--- src/rtl/and_match_pkg.sv ---
// rtl/and_match_pkg.sv - shared state encoding and threshold constants for and_match_detector
package and_match_pkg;

  // Detector FSM state encoding
  localparam logic [1:0] ST_IDLE    = 2'd0;
  localparam logic [1:0] ST_COUNT   = 2'd1;
  localparam logic [1:0] ST_MATCHED = 2'd2;

  // A programmed THRESH of zero behaves as a threshold of one hit
  localparam int THRESH_ZERO_EFF = 1;

endpackage

--- src/rtl/sat_counter.sv ---
// rtl/sat_counter.sv - saturating up-counter with synchronous clear and async active-low reset
module sat_counter #(
  parameter int W = 4
) (
  input  logic         CLK,
  input  logic         RSTn,
  input  logic         CLR,
  input  logic         INC,
  output logic [W-1:0] Q
);

  // Clear wins over increment; the count holds once it reaches all-ones
  always_ff @(posedge CLK or negedge RSTn) begin
    if (!RSTn) begin
      Q <= '0;
    end else if (CLR) begin
      Q <= '0;
    end else if (INC && (Q != {W{1'b1}})) begin
      Q <= Q + W'(1);
    end
  end

endmodule

--- src/rtl/and_match_detector.sv ---
// rtl/and_match_detector.sv - debounced pattern detector on masked AND-gate output; option macro AND_MATCH_STICKY_EN
module and_match_detector
  import and_match_pkg::*;
#(
  parameter int WIDTH = 1,
  parameter int CNT_W = 4
) (
  input  logic             CLK,
  input  logic             RSTn,
  input  logic             EN,
  input  logic             CLR,
  input  logic [WIDTH-1:0] IN0,
  input  logic [WIDTH-1:0] PATTERN,
  input  logic [CNT_W-1:0] THRESH,
  output logic             MATCH,
  output logic             MATCH_PULSE,
  output logic [CNT_W-1:0] CNT
);

  logic [1:0]       state;
  logic [1:0]       state_nxt;
  logic             hit;
  logic             flush;
  logic             cnt_clr;
  logic             pulse_d;
  logic             pulse_q;
  logic [CNT_W-1:0] thr_eff;
  logic [CNT_W-1:0] cnt_inc;

  assign hit     = EN & (IN0 == PATTERN);
  assign flush   = CLR | ~EN;
  assign thr_eff = (THRESH == '0) ? CNT_W'(THRESH_ZERO_EFF) : THRESH;
  // Value CNT will take after this edge's hit, used to decide entry to MATCHED in the same edge
  assign cnt_inc = (CNT == {CNT_W{1'b1}}) ? CNT : CNT + CNT_W'(1);
  // Any non-hit (including disable) restarts the run; CLR overrides a simultaneous hit
  assign cnt_clr = flush | ~hit;

  sat_counter #(
    .W (CNT_W)
  ) u_cnt (
    .CLK  (CLK),
    .RSTn (RSTn),
    .CLR  (cnt_clr),
    .INC  (hit),
    .Q    (CNT)
  );

  // State and pulse registers
  always_ff @(posedge CLK or negedge RSTn) begin
    if (!RSTn) begin
      state   <= ST_IDLE;
      pulse_q <= 1'b0;
    end else begin
      state   <= state_nxt;
      pulse_q <= pulse_d;
    end
  end

  // Next-state selection: clear/disable first, then the hit-run FSM
  always_comb begin
    state_nxt = state;
    if (flush) begin
      state_nxt = ST_IDLE;
    end else begin
      case (state)
        ST_IDLE: begin
          if (hit) begin
            state_nxt = (thr_eff == CNT_W'(1)) ? ST_MATCHED : ST_COUNT;
          end
        end
        ST_COUNT: begin
          if (!hit) begin
            state_nxt = ST_IDLE;
          end else if (cnt_inc >= thr_eff) begin
            // >= lets a lowered THRESH complete the run on the next hit
            state_nxt = ST_MATCHED;
          end
        end
        ST_MATCHED: begin
          if (!hit) begin
`ifdef AND_MATCH_STICKY_EN
            state_nxt = ST_MATCHED;
`else
            state_nxt = ST_IDLE;
`endif
          end
        end
        default: state_nxt = ST_IDLE;
      endcase
    end
  end

  // Outputs: level follows the state register, pulse marks only the entering edge
  always_comb begin
    MATCH       = (state == ST_MATCHED);
    pulse_d     = (state_nxt == ST_MATCHED) && (state != ST_MATCHED);
    MATCH_PULSE = pulse_q;
  end

endmodule

--- config.mk ---
export PLATFORM = ihp-sg13g2
export DESIGN_NAME = and_match_detector
export DESIGN_NICKNAME = d
export VERILOG_FILES = /design/src/rtl/and_match_pkg.sv /design/src/rtl/sat_counter.sv /design/src/rtl/and_match_detector.sv
export SDC_FILE = /design/constraint.sdc
export NUM_CORES = 1
export LEC_CHECK = 0
export BUFFER_PORTS_ARGS = -buffer_cell sg13g2_buf_4
export CORE_AREA = 17 17 80 83
export DETAILED_ROUTE_END_ITERATION = 7
export DIE_AREA = 0 0 97 100
export PLACE_DENSITY_LB_ADDON = 0.2
export SYNTH_ARGS = -nofsm -noshare
export SYNTH_HDL_FRONTEND = slang
export SYNTH_HIERARCHICAL = 1
export SYNTH_SLANG_ARGS = --single-unit
export TNS_END_PERCENT = 5
--- constraint.sdc ---
create_clock -name CLK -period 0.8 [get_ports CLK]
set_input_delay 0.04 -clock CLK [delete_from_list [all_inputs] [get_ports CLK]]
set_output_delay 0.04 -clock CLK [all_outputs]
set_load 0.05 [all_outputs]
After elaboration in Yosys (flattened, before gate mapping)
Cells that the tools add are included.

operators by class
  add/sub/neg operators = 1
  $lt $le $gt $ge = 1
  equal/unequal tests = 8
  multiplexer cells = 11
  bitwise operators = 5
  reduce and logical (&&, ||, !) cells = 5

operators by type and width
  operator                                                         count
  4-bit two-way mux                                                4
  2-bit two-way mux                                                6
  2-bit one-hot mux with 3 select lines                            1
  4-bit by 1-bit adder with 4-bit output, second input constant    1
  2-bit == test, second input constant                             2
  4-bit by 1-bit == test with 1-bit output, second input constant  1
  4-bit == test, second input constant                             1
  4-bit greater-or-equal comparator                                1
  4-bit logical NOT                                                1
  4-bit inequality test, second input constant                     1
  2-bit by 1-bit == test with 1-bit output, second input constant  1
  1-bit logical AND                                                2
  2-bit logical NOT                                                1
  2-bit inequality test, second input constant                     1
  1-bit NOT                                                        2
  1-bit bitwise OR                                                 2
  2-bit nonzero test                                               1
  1-bit bitwise AND                                                1
  1-bit == test                                                    1

storage, ports and cells
  register bits after elaboration = 7
  input bits = 10
  output and inout bits = 6
  logic and storage cells = 34

Depth between registers and ports, before layout
Gate-level depths: netlist of run 1.

  depth in word-level cells = 9
  depth in mapped cells = 5
  mapped depth without buffers = 5

Hierarchy
The synthesis of run 1 kept the hierarchy.

modules (own cells, without submodules)
  module              instances  cells each  area an instance (um^2)
  and_match_detector  1          46          555.2
  sat_counter         1          19          344.7

Worst setup path before layout of run 1
Ideal clock, no wire load.

  kind = flip-flop to flip-flop
  start point = register u_cnt.Q[2]
  end point = register state[1]
  data arrival time = 0.952 ns
  data required time = 0.683 ns
  slack = -0.269 ns
  stages on the path, launching flop included = 6
  period minus slack after synthesis = 1.069 ns
  path through = dfrbpq_1 nor2b_1 o21ai_1 a21o_1 nor3_1 a21o_1

between the ends
  word-level cells in the longest chain between the ends = 7
  elaborated cells on any way between the ends = 8
  classes of those cells = add/sub (1); order compare (1); eq/ne (1); mux (5)

RTL lines
  what                                                                     RTL line                  RTL
  start: declaration                                                       sat_counter.sv:9          output logic [W-1:0] Q
  start signal: assignment                                                 sat_counter.sv:19         Q <= Q + W'(1);
  4-bit by 1-bit adder with 4-bit output or 4-bit == test (tied branches)  and_match_detector.sv:34  assign cnt_inc = (CNT == {CNT_W{1'b1}}) ? CNT : CNT + CNT_W'(1);
  4-bit two-way mux *                                                      and_match_detector.sv:34
  4-bit greater-or-equal comparator *                                      and_match_detector.sv:74  end else if (cnt_inc >= thr_eff) begin
  2-bit two-way mux *                                                      and_match_detector.sv:74
  2-bit two-way mux *                                                      and_match_detector.sv:72  if (!hit) begin
  2-bit one-hot mux with 3 select lines *                                  and_match_detector.sv:65  case (state)
  2-bit two-way mux *                                                      and_match_detector.sv:62  if (flush) begin
  net state_nxt[1]                                                         and_match_detector.sv:21  logic [1:0] state_nxt;
  end signal: assignment                                                   and_match_detector.sv:54  state <= state_nxt;
  end: declaration                                                         and_match_detector.sv:20  logic [1:0] state;

The timed path passes the listed nets; every way through them passes the cells marked *.
A chain may end at the register's enable or synchronous reset.

Final worst setup path of run 1
  start point = register u_cnt.Q[1]
  end point = register state[0]

The elaborated chain is that of the path after synthesis.

==> results of run 1 <==
-- worst max-delay path: cells and delay by family, from the launching register on --
family             cells  cell delay (ns)
AOI/OAI and AO/OA      3             0.37
DFF                    1             0.20
and+or+nand+nor        2             0.26
-- cell usage after synthesis, drive strengths merged --
library cell | count | area share, %
a21o | 2 | 2.8
a21oi | 4 | 4.0
a221oi | 1 | 1.6
a22oi | 1 | 1.2
and2 | 3 | 3.0
and3 | 1 | 1.4
and4 | 1 | 1.6
dfrbpq | 7 | 38
inv | 3 | 1.8
mux2 | 1 | 2.0
nand2 | 2 | 1.6
nand2b | 4 | 4.6
nand3 | 2 | 2.0
nand4 | 1 | 1.2
nor2 | 7 | 5.6
nor2b | 6 | 6.5
nor3 | 11 | 12
nor4 | 1 | 1.2
o21ai | 5 | 5.0
or2 | 1 | 1.0
xnor2 | 1 | 1.6
-- final timing paths --
path / from / endpoint / slack [ns] / depth (start not counted)
max: u_cnt/Q[1] / state[0] / -0.14 / 5
min: RSTn / u_cnt/Q[3] / 0.1 / 1
max reg2reg: u_cnt/Q[1] / state[0] / -0.14 / 5
min reg2reg: state[1] / state[0] / 0.36 / 2
max in group asynchronous: RSTn / state[1] / 0.68 / 1
min in group CLK: CLR / state[0] / 0.23 / 4
-- sequential cells by signal, summed over array words and instances, names as in the netlist --
signal,flops
MATCH_PULSE,1
u_cnt/Q,4
state,2
-- final cells by class --
type	count	area [um^2]
clock inverters	1	5.44
multi-input cells	55	559
inverters	3	16.3
flip-flops and latches	7	350
repair buffers	37	426
clock buffers	3	27.2
fillers	263	2390
-- metrics by stage --
stage / cells / utilization [%] / hold WS, ns
floorplan: 65 / - / 0.137
global placement: 99 / 33.5 / 0.258
detailed placement: 99 / 33.5 / 0.257
CTS: 105 / 35.5 / 0.0962
global route: 106 / 36.7 / 0.0820
finish: 106 / 36.7 / 0.0990
-- layer usage --
metal | share of wire, % | vias to the layer above
Metal2 | 54 | 226
Metal3 | 46 | 0
Metal5 | 0 | -
Metal4 | 0 | 0
Metal1 | - | 320
-- power by group --
group	total, uW	internal [uW]	switching, uW
registers	482	479	2.37
clock network	155	77.6	77.0
logic	103	53.6	49.3
total	740	611	129
-- repair_timing --
item                                    CTS  global route
endpoints found under the setup margin    6             5
gates resized for setup                   6             4
pin swaps                                 2             6
setup buffers                             2             1
-- cell families (layout without fill, tap and decap cells) --
family          count (synthesis)  after routing  share of synthesized area, %
simple gates                   40             40                          41.7
buf+inv                         3             44                          1.81
mux                             1              1                          2.02
flops                           7              7                          38.1
compound gates                 13             13                          14.7
xor+xnor                        1              1                          1.61
==> run metrics, run 1 <==
grt Metal4 use 0%; Worst path max stage delay 0.20 ns; initial antenna violation count 0; cts hold-fix bufs 0; Final min period 0.938 ns; Post-Syn Nets 75; TritonCTS clock tree built; sequential area share after synthesis 38.1%; layout cell share with drive strength beyond 1 29.2%; crit-path max FO 5; number of global-route vias before repair roughly 570; Final HPWL DP 1.63 mm; WL Metal4 0 um; Placed Area 1260 um^2; Max Clock Skew 0.00561 ns; Layout Nets around 120; Max IR drop VDD 0.00209 V; Routed Antenna Nets 0; status complete, but fails checks; Mapped Avg Cell Area 13.8 um^2; Die Wd 97 um; Inserted Diodes 0; global-route wire length before repair ~3.3 mm; Tapcells 0; Final Hold Fails 0; GRT busiest layer Metal2; H-tree depth 1; Max Buffers Root-to-Sink 2; I/O pin count 16; synth warn 4; total grt overflow 0; DRT iter0 DRCs 27; Worst-Skew Late Latency 0.15 ns; Die ar. 9700 um^2; Metal3 Resource Use GR between 5 and 6%; CP Cell Sequence nand2b_2, o21ai_1, a21oi_1, a221oi_1, and2_1; clock-pin slew on the worst setup and hold paths around 0.050 ns; Finished Cell Area 1380 um^2; CTS sink cnt 7; wire length on Metal2 1.06 mm; post-DR wirelength/cell roughly 18 um; Max Cap Viol 0; Root Driver buf_2; Initial Utilization 23.8%; failing checks negative setup slack; drt drc 0; slowest CP cell dfrbpq_2; post-synthesis cell area 900 um^2; Hold Path Class input pin to async pin; CP Data Required Time 0.83 ns; number of unique standard cell types used by synthesis 24; WL Metal3 896 um; Vias/cell approximately 5.2; CP Data Arrival Time 0.97 ns; CORE AREA 3770 um^2; Setup WS pre-CTS -0.130 ns; period utilization 117%; Leak approximately 0.16 uW; Post-Syn Instances 65; global-route track usage on Metal2 approximately 7.7%; RSZ-0062 raised after global routing yes; Fin Setup TNS -0.361 ns; Global Route Usage Sum ~3.2%; PortBufs 15; critical path endpoint category flop; commonest non-fill, non-tap cell in the layout buf_1; Startpoint Class flop; fmax approximately 1100 MHz; TritonCTS buffer count 3; final setup fails 3; worst-margin pin slew between 0.15 and 0.2 ns; Slew Limit Headroom 93.7%; crit path kind flop to flop; max-fanout violation count 0; GP Congestion 0.497; final setup margin -0.138 ns; Yosys reg bits 7; vias 546; Pre-antenna DRT Iters 3; largest net degree at the start of global routing 8; die height 100 um; Max Slew Vio Count 0; PD cells ~530 nW/um^2; most frequent cells in the layout buf_1, buf_4, nor3_1, nor2_1; row count 16; Total Power 740 uW; final WL 1.96 mm; Layout area overhead 53.8%
Power figures use the tool's default switching activity.
==> run 2, diff against run 1 <==
==> constraint.sdc (replaced) <==
create_clock -name CLK -period 0.9 [get_ports CLK]
set_input_delay 0.045 -clock CLK [delete_from_list [all_inputs] [get_ports CLK]]
set_output_delay 0.045 -clock CLK [all_outputs]
set_load 0.05 [all_outputs]
==> run 2 against run 1 <==
Compared with the run above:
- sequential cell count stayed put
- critical path type unchanged
- cell area is 9.2% lower
- core utilization is 3.4 points lower
- non-clock buffer count is 9 lower
- clock skew is 0.00074 ns higher
- first-iteration DRC count is 7.4% lower
- largest power group unchanged
- the run still ends with negative setup slack unresolved
- sequential share of layout area is 2.6 points higher
- global-route usage hardly changed
- critical endpoint is now state[1]
- sequential power is 11% lower
- worst setup slack better by 0.082 ns
==> run metrics, run 2 (synthesis gave the netlist of run 1 again) <==
Layout area overhead 39.7% (was 53.8%); Slew Limit Headroom 93.8% (was 93.7%); Die ar. 9700 um^2 (unchanged); Sequential Power Share 65.7% (was 65.1%); placed instance count 92 (was 99); Final min period 0.955 ns (was 0.938 ns); Fin Setup TNS -0.0783 ns (was -0.361 ns); CP Data Required Time 0.93 ns (was 0.83 ns); Root Driver buf_2 (unchanged); failing checks negative setup slack (unchanged); Placed Area 1210 um^2 (was 1260 um^2); most frequent cells in the layout buf_4, buf_1, nor3_1, nor2_1 (was buf_1, buf_4, nor3_1, nor2_1); TritonCTS buffer count 3 (unchanged); crit path kind flop to flop (unchanged); Clock Power Share 21.6% (was 20.9%); Inserted Diodes 0 (unchanged); final setup fails 2 (was 3); Hold Path Class input pin to async pin (unchanged); critical path endpoint category flop (unchanged); number of global-route vias before repair 547 (was 567); Layout Cells excl Fill 97 (was 106); largest net degree at the start of global routing 8 (unchanged); max reg flops 4 (unchanged); layout cell share with drive strength beyond 1 27.8% (was 29.2%); Die Wd 97 um (unchanged); Routed Antenna Nets 0 (unchanged); final setup margin -0.0552 ns (was -0.138 ns); Max IR drop VDD 0.00487 V (was 0.00209 V); PortBufs 15 (unchanged); FF-to-FF setup slack -0.06 ns (was -0.14 ns); TritonCTS clock tree built (unchanged); period utilization 106% (was 117%); Initial Utilization 23.8% (unchanged); Final HPWL DP 1.65 mm (was 1.63 mm); drt drc 0 (unchanged); Leak 0.163 uW (was 0.156 uW); final hold slack 0.107 ns (was 0.0990 ns); Pre-antenna DRT Iters 4 (was 3); Vias/cell 5.45 (was 5.15); cell count of the worst reg-to-reg path 6 (was 5); CP Data Arrival Time 0.99 ns (was 0.97 ns); Max Cap Viol 0 (unchanged); Startpoint Class flop (unchanged); commonest non-fill, non-tap cell in the layout buf_4 (was buf_1); Gate power share 12.7% (was 13.9%); R2R Path Start u_cnt/Q[0] (was u_cnt/Q[1]); RSZ-0062 raised after global routing yes (unchanged); total grt overflow 0 (unchanged); I/O pin count 16 (unchanged); die height 100 um (unchanged); vias 529 (was 546); Crit Reg-Reg Endpoint state[1] (was state[0]); Max Clock Skew 0.00635 ns (was 0.00561 ns); clock-pin slew on the worst setup and hold paths 0.05 ns (about the same); P_sw 115 uW (was 129 uW); initial antenna violation count 0 (unchanged); H-tree depth 1 (unchanged); worst-margin pin slew 0.156 ns (was 0.158 ns); CTS sink cnt 7 (unchanged); final WL 2.02 mm (was 1.96 mm); status complete, but fails checks (unchanged); Global Route Usage Sum 3.22% (was 3.21%); PD cells 519 nW/um^2 (was 534 nW/um^2); Layout Nets 108 (was 117); Max Slew Vio Count 0 (unchanged); Finished Cell Area 1260 um^2 (was 1380 um^2); row count 16 (unchanged); Sw Ratio 17.7% (was 17.4%); Max Buffers Root-to-Sink 2 (unchanged); Final Hold Fails 0 (unchanged); Worst-Skew Late Latency 0.15 ns (about the same); final core occ 33.3% (was 36.7%); max-fanout violation count 0 (unchanged); Tapcells 0 (unchanged); DRT iter0 DRCs 25 (was 27); global-route wire length before repair 3.30 mm (was 3.28 mm); CORE AREA 3770 um^2 (unchanged); fmax 1050 MHz (was 1070 MHz); post-DR wirelength/cell 20.8 um (was 18.5 um); Largest Register u_cnt/Q (unchanged); internal power 537 uW (was 611 uW); GP Congestion 0.483 (was 0.497); crit-path max FO 7 (was 5)
[run 2: changes by cell type in the layout (fill, tap and decap cells not counted)]
cell | before | now
buf_8 | 3 | 0
nor3_1 | 8 | 10
buf_2 | 3 | 4
nor3_2 | 3 | 1
buf_1 | 19 | 12
[run 2: power by group through the flow]
stage / Sequential [uW] / Combinational (uW) / Clock [uW]
floorplan: 437 / 32.7 / 0
CTS: 428 / 83.2 / 149
global placement: 435 / 82.0 / 0
detailed placement: 435 / 82.4 / 0
finish: 428 / 83.1 / 141
global route: 428 / 92.9 / 165
[run 2: per-stage QoR]
| stage | total power (uW) | setup WS (ns) |
|---|---|---|
| floorplan | 470 | -0.0528 |
| CTS | 660 | -0.0611 |
| detailed placement | 517 | -0.0353 |
| global route | 685 | -0.139 |
| global placement | 517 | -0.0272 |
| finish | 652 | -0.0552 |
[run 2: final cells by class]
cell class | instances | area (um^2)
Fill cell | 258 | 2520
Multi-Input combinational cell | 55 | 544
Sequential cell | 7 | 350
Timing Repair Buffer | 28 | 314
Clock buffer | 3 | 27.2
Inverter | 3 | 16.3
Clock inverter | 1 | 5.44
[run 2: worst max-delay path by stage]
stage | start | endpoint | cells past startpoint
3_5_place_dp | u_cnt/Q[0] | state[1] | 6
5_1_grt | u_cnt/Q[0] | state[1] | 6
4_1_cts | u_cnt/Q[0] | state[1] | 6
6_report | u_cnt/Q[0] | state[1] | 6
3_3_place_gp | u_cnt/Q[0] | state[1] | 6
2_1_floorplan | u_cnt/Q[0] | state[1] | 5
[run 2: timing repair]
action                                  in CTS  in global routing
hold buffers                                 0                  0
setup buffers                                0                  1
resized for setup                            1                  0
pin swaps                                    4                  1
endpoints found under the setup margin       3                  3
[run 2: critical path, cell delays in order, from the launching register on]
cell and delay, ns:
dfrbpq_2 0.19, nor2b_2 0.18, buf_1 0.11, nor4_1 0.04
nor3_1 0.11, or2_1 0.10, a21o_1 0.09
[run 2: metal layers]
metal | track usage (%) | wire length, um | vias up
Metal5 | 0 | 0 | -
Metal3 | 5.47 | 949 | 0
Metal1 | - | - | 300
Metal2 | 7.73 | 1070 | 229
Metal4 | 0 | 0 | 0
==> run 3, diff against run 2 <==
--- a/config.mk
+++ b/config.mk
@@ -6,6 +6,8 @@
 export NUM_CORES = 1
 export LEC_CHECK = 0
 export BUFFER_PORTS_ARGS = -buffer_cell sg13g2_buf_4
+export CELL_PAD_IN_SITES_DETAIL_PLACEMENT = 0
+export CELL_PAD_IN_SITES_GLOBAL_PLACEMENT = 1
 export CORE_AREA = 17 17 80 83
 export DETAILED_ROUTE_END_ITERATION = 7
 export DIE_AREA = 0 0 97 100
==> run 3 against run 2 <==
Compared with the run above:
- the flow still finishes with violations (negative setup slack)
- critical path depth is the same
- power increased by 0.24%
- clock-buffer cell count unchanged
- via count increased by 3.4%
- worst hold slack worse by 0.0041 ns
- core utilization grew 0.82 points
- sequential power is essentially flat
- register-to-register slack about the same
- cell area rose by 2.5%
- first-iteration DRC count did not move
- global-route usage rose by 0.25 points
- largest cell class unchanged
- highest routed layer is now Metal4
==> run metrics, run 3 (synthesis gave the netlist of run 1 again) <==
CORE AREA 3770 um^2 (unchanged); Max Slew Vio Count 0 (unchanged); PD cells 508 nW/um^2 (was 519 nW/um^2); Largest Register u_cnt/Q (unchanged); clock-pin slew on the worst setup and hold paths 0.05 ns (about the same); RSZ-0062 raised after global routing yes (unchanged); global-route track usage on Metal2 8.68% (was 7.73%); fmax 1060 MHz (was 1050 MHz); Worst path max stage delay 0.19 ns (about the same); Buf/Inv on CP 1 (unchanged); Crit path max-delay family simple AND/OR/NAND/NOR gates (unchanged); PortBufs 15 (unchanged); FF-to-FF setup slack -0.05 ns (was -0.06 ns); Max Clock Skew 0.00397 ns (was 0.00635 ns); final hold slack 0.103 ns (was 0.107 ns); WL Metal4 15 um (was 0 um); Crit Reg-Reg Endpoint state[1] (unchanged); max reg flops 4 (unchanged); Final HPWL DP 1.68 mm (was 1.65 mm); commonest non-fill, non-tap cell in the layout buf_4 (unchanged); drt drc 0 (unchanged); Setup WS pre-CTS -0.0237 ns (was -0.0353 ns); critical path endpoint category flop (unchanged); GRT busiest layer Metal2 (unchanged); final core occ 34.1% (was 33.3%); grt Metal4 use 0% (unchanged); Vias/cell 5.53 (was 5.45); total grt overflow 0 (unchanged); Routed Antenna Nets 0 (unchanged); H-tree depth 1 (unchanged); Max IR drop VDD 0.00339 V (was 0.00487 V); Hold Path Class input pin to async pin (unchanged); Slew Limit Headroom 93.8% (about the same); cell count of the worst reg-to-reg path 6 (unchanged); R2R Path Start u_cnt/Q[0] (unchanged); Leak 0.160 uW (was 0.163 uW); CTS sink cnt 7 (unchanged); Final min period 0.947 ns (was 0.955 ns); worst-margin pin slew 0.155 ns (was 0.156 ns); Layout area overhead 43.1% (was 39.7%); max-fanout violation count 0 (unchanged); CP Data Required Time 0.93 ns (about the same); post-DR wirelength/cell 21.2 um (was 20.8 um); crit path kind flop to flop (unchanged); largest net degree at the start of global routing 9 (was 8); most frequent cells in the layout buf_4, buf_1, nor3_1, nor2_1 (unchanged); wire length on Metal2 1.13 mm (was 1.07 mm); CP Cell Sequence nor2b_2, nor3_2, o21ai_1, buf_1, or2_1, a21o_1 (was nor2b_2, buf_1, nor4_1, nor3_1, or2_1, a21o_1); vias 547 (was 529); # fillers 265 (was 258); Metal3 Resource Use GR 5.62% (was 5.47%); row count 16 (unchanged); final setup fails 2 (unchanged); WL Metal3 954 um (was 949 um); status complete, but fails checks (unchanged); Max Buffers Root-to-Sink 2 (unchanged); Fin Setup TNS -0.0613 ns (was -0.0783 ns); Die Wd 97 um (unchanged); crit-path max FO 6 (was 7); Global Route Usage Sum 3.47% (was 3.22%); layout cell share with drive strength beyond 1 30.3% (was 27.8%); Inserted Diodes 0 (unchanged); failing checks negative setup slack (unchanged); die height 100 um (unchanged); Startpoint Class flop (unchanged); final setup margin -0.0465 ns (was -0.0552 ns); initial antenna violation count 0 (unchanged); Max Cap Viol 0 (unchanged); slowest CP cell dfrbpq_2 (unchanged); Tapcells 0 (unchanged); TritonCTS buffer count 3 (unchanged); period utilization 105% (was 106%); DRT iter0 DRCs 25 (unchanged); Die ar. 9700 um^2 (unchanged); Root Driver buf_2 (unchanged); number of global-route vias before repair 583 (was 547); Worst-Skew Late Latency 0.15 ns (about the same); Initial Utilization 23.8% (unchanged); GP Congestion 0.506 (was 0.483); Layout Nets 110 (was 108); I/O pin count 16 (unchanged); Pre-antenna DRT Iters 4 (unchanged); final WL 2.10 mm (was 2.02 mm); global-route wire length before repair 3.56 mm (was 3.30 mm); TritonCTS clock tree built (unchanged); Final Hold Fails 0 (unchanged); CP Data Arrival Time 0.98 ns (was 0.99 ns)
-- run 3: what timing repair did --
item                                    4_1_cts  5_1_grt
endpoints found under the setup margin        2        3
gates cloned                                  0        0
resized for setup                             0        3
setup buffers                                 1        0
hold buffers                                  0        0
pin swaps                                     0        5
-- run 3: through the flow --
stage,instance area [um^2],cells,power (uW)
floorplan,907,65,470
global placement,1230,94,518
detailed placement,1230,94,518
CTS,1280,99,660
global route,1290,99,685
finish,1290,99,654
-- run 3: power by group --
part	internal, uW	switching (uW)
Combinational	43.0	42.2
Sequential	426	2.73
Clock	69.1	70.9
-- run 3: worst max-delay path by stage --
stage | from | end | cells past startpoint | slack, ns
floorplan | u_cnt/Q[0] | state[1] | 5 | -0.05
global placement | u_cnt/Q[0] | state[1] | 6 | -0.02
detailed placement | u_cnt/Q[2] | state[1] | 6 | -0.02
CTS | u_cnt/Q[0] | state[1] | 6 | -0.05
global route | u_cnt/Q[0] | state[1] | 6 | -0.14
finish | u_cnt/Q[0] | state[1] | 6 | -0.05
-- run 3: layer usage --
metal   part of all wire (%)  vias to the layer above
Metal5                     0                        -
Metal1                     -                      306
Metal4                  0.71                        0
Metal2                    54                      234
Metal3                    45                        7
-- run 3: layout make-up --
type | instances | area (um^2) | share of cell area [%]
multi-input cells | 55 | 552 | 42.8
flip-flops and latches | 7 | 350 | 27.2
repair buffers | 30 | 337 | 26.2
clock buffers | 3 | 27.2 | 2.11
inverters | 3 | 16.3 | 1.27
clock inverters | 1 | 5.44 | 0.423
-- run 3: worst reg2reg max path, stage delays in order (launching register included) --
cell and delay (ns):
dfrbpq_2 0.19, nor2b_2 0.17, nor3_2 0.06, o21ai_1 0.14, buf_1 0.10, or2_1 0.07
a21o_1 0.09
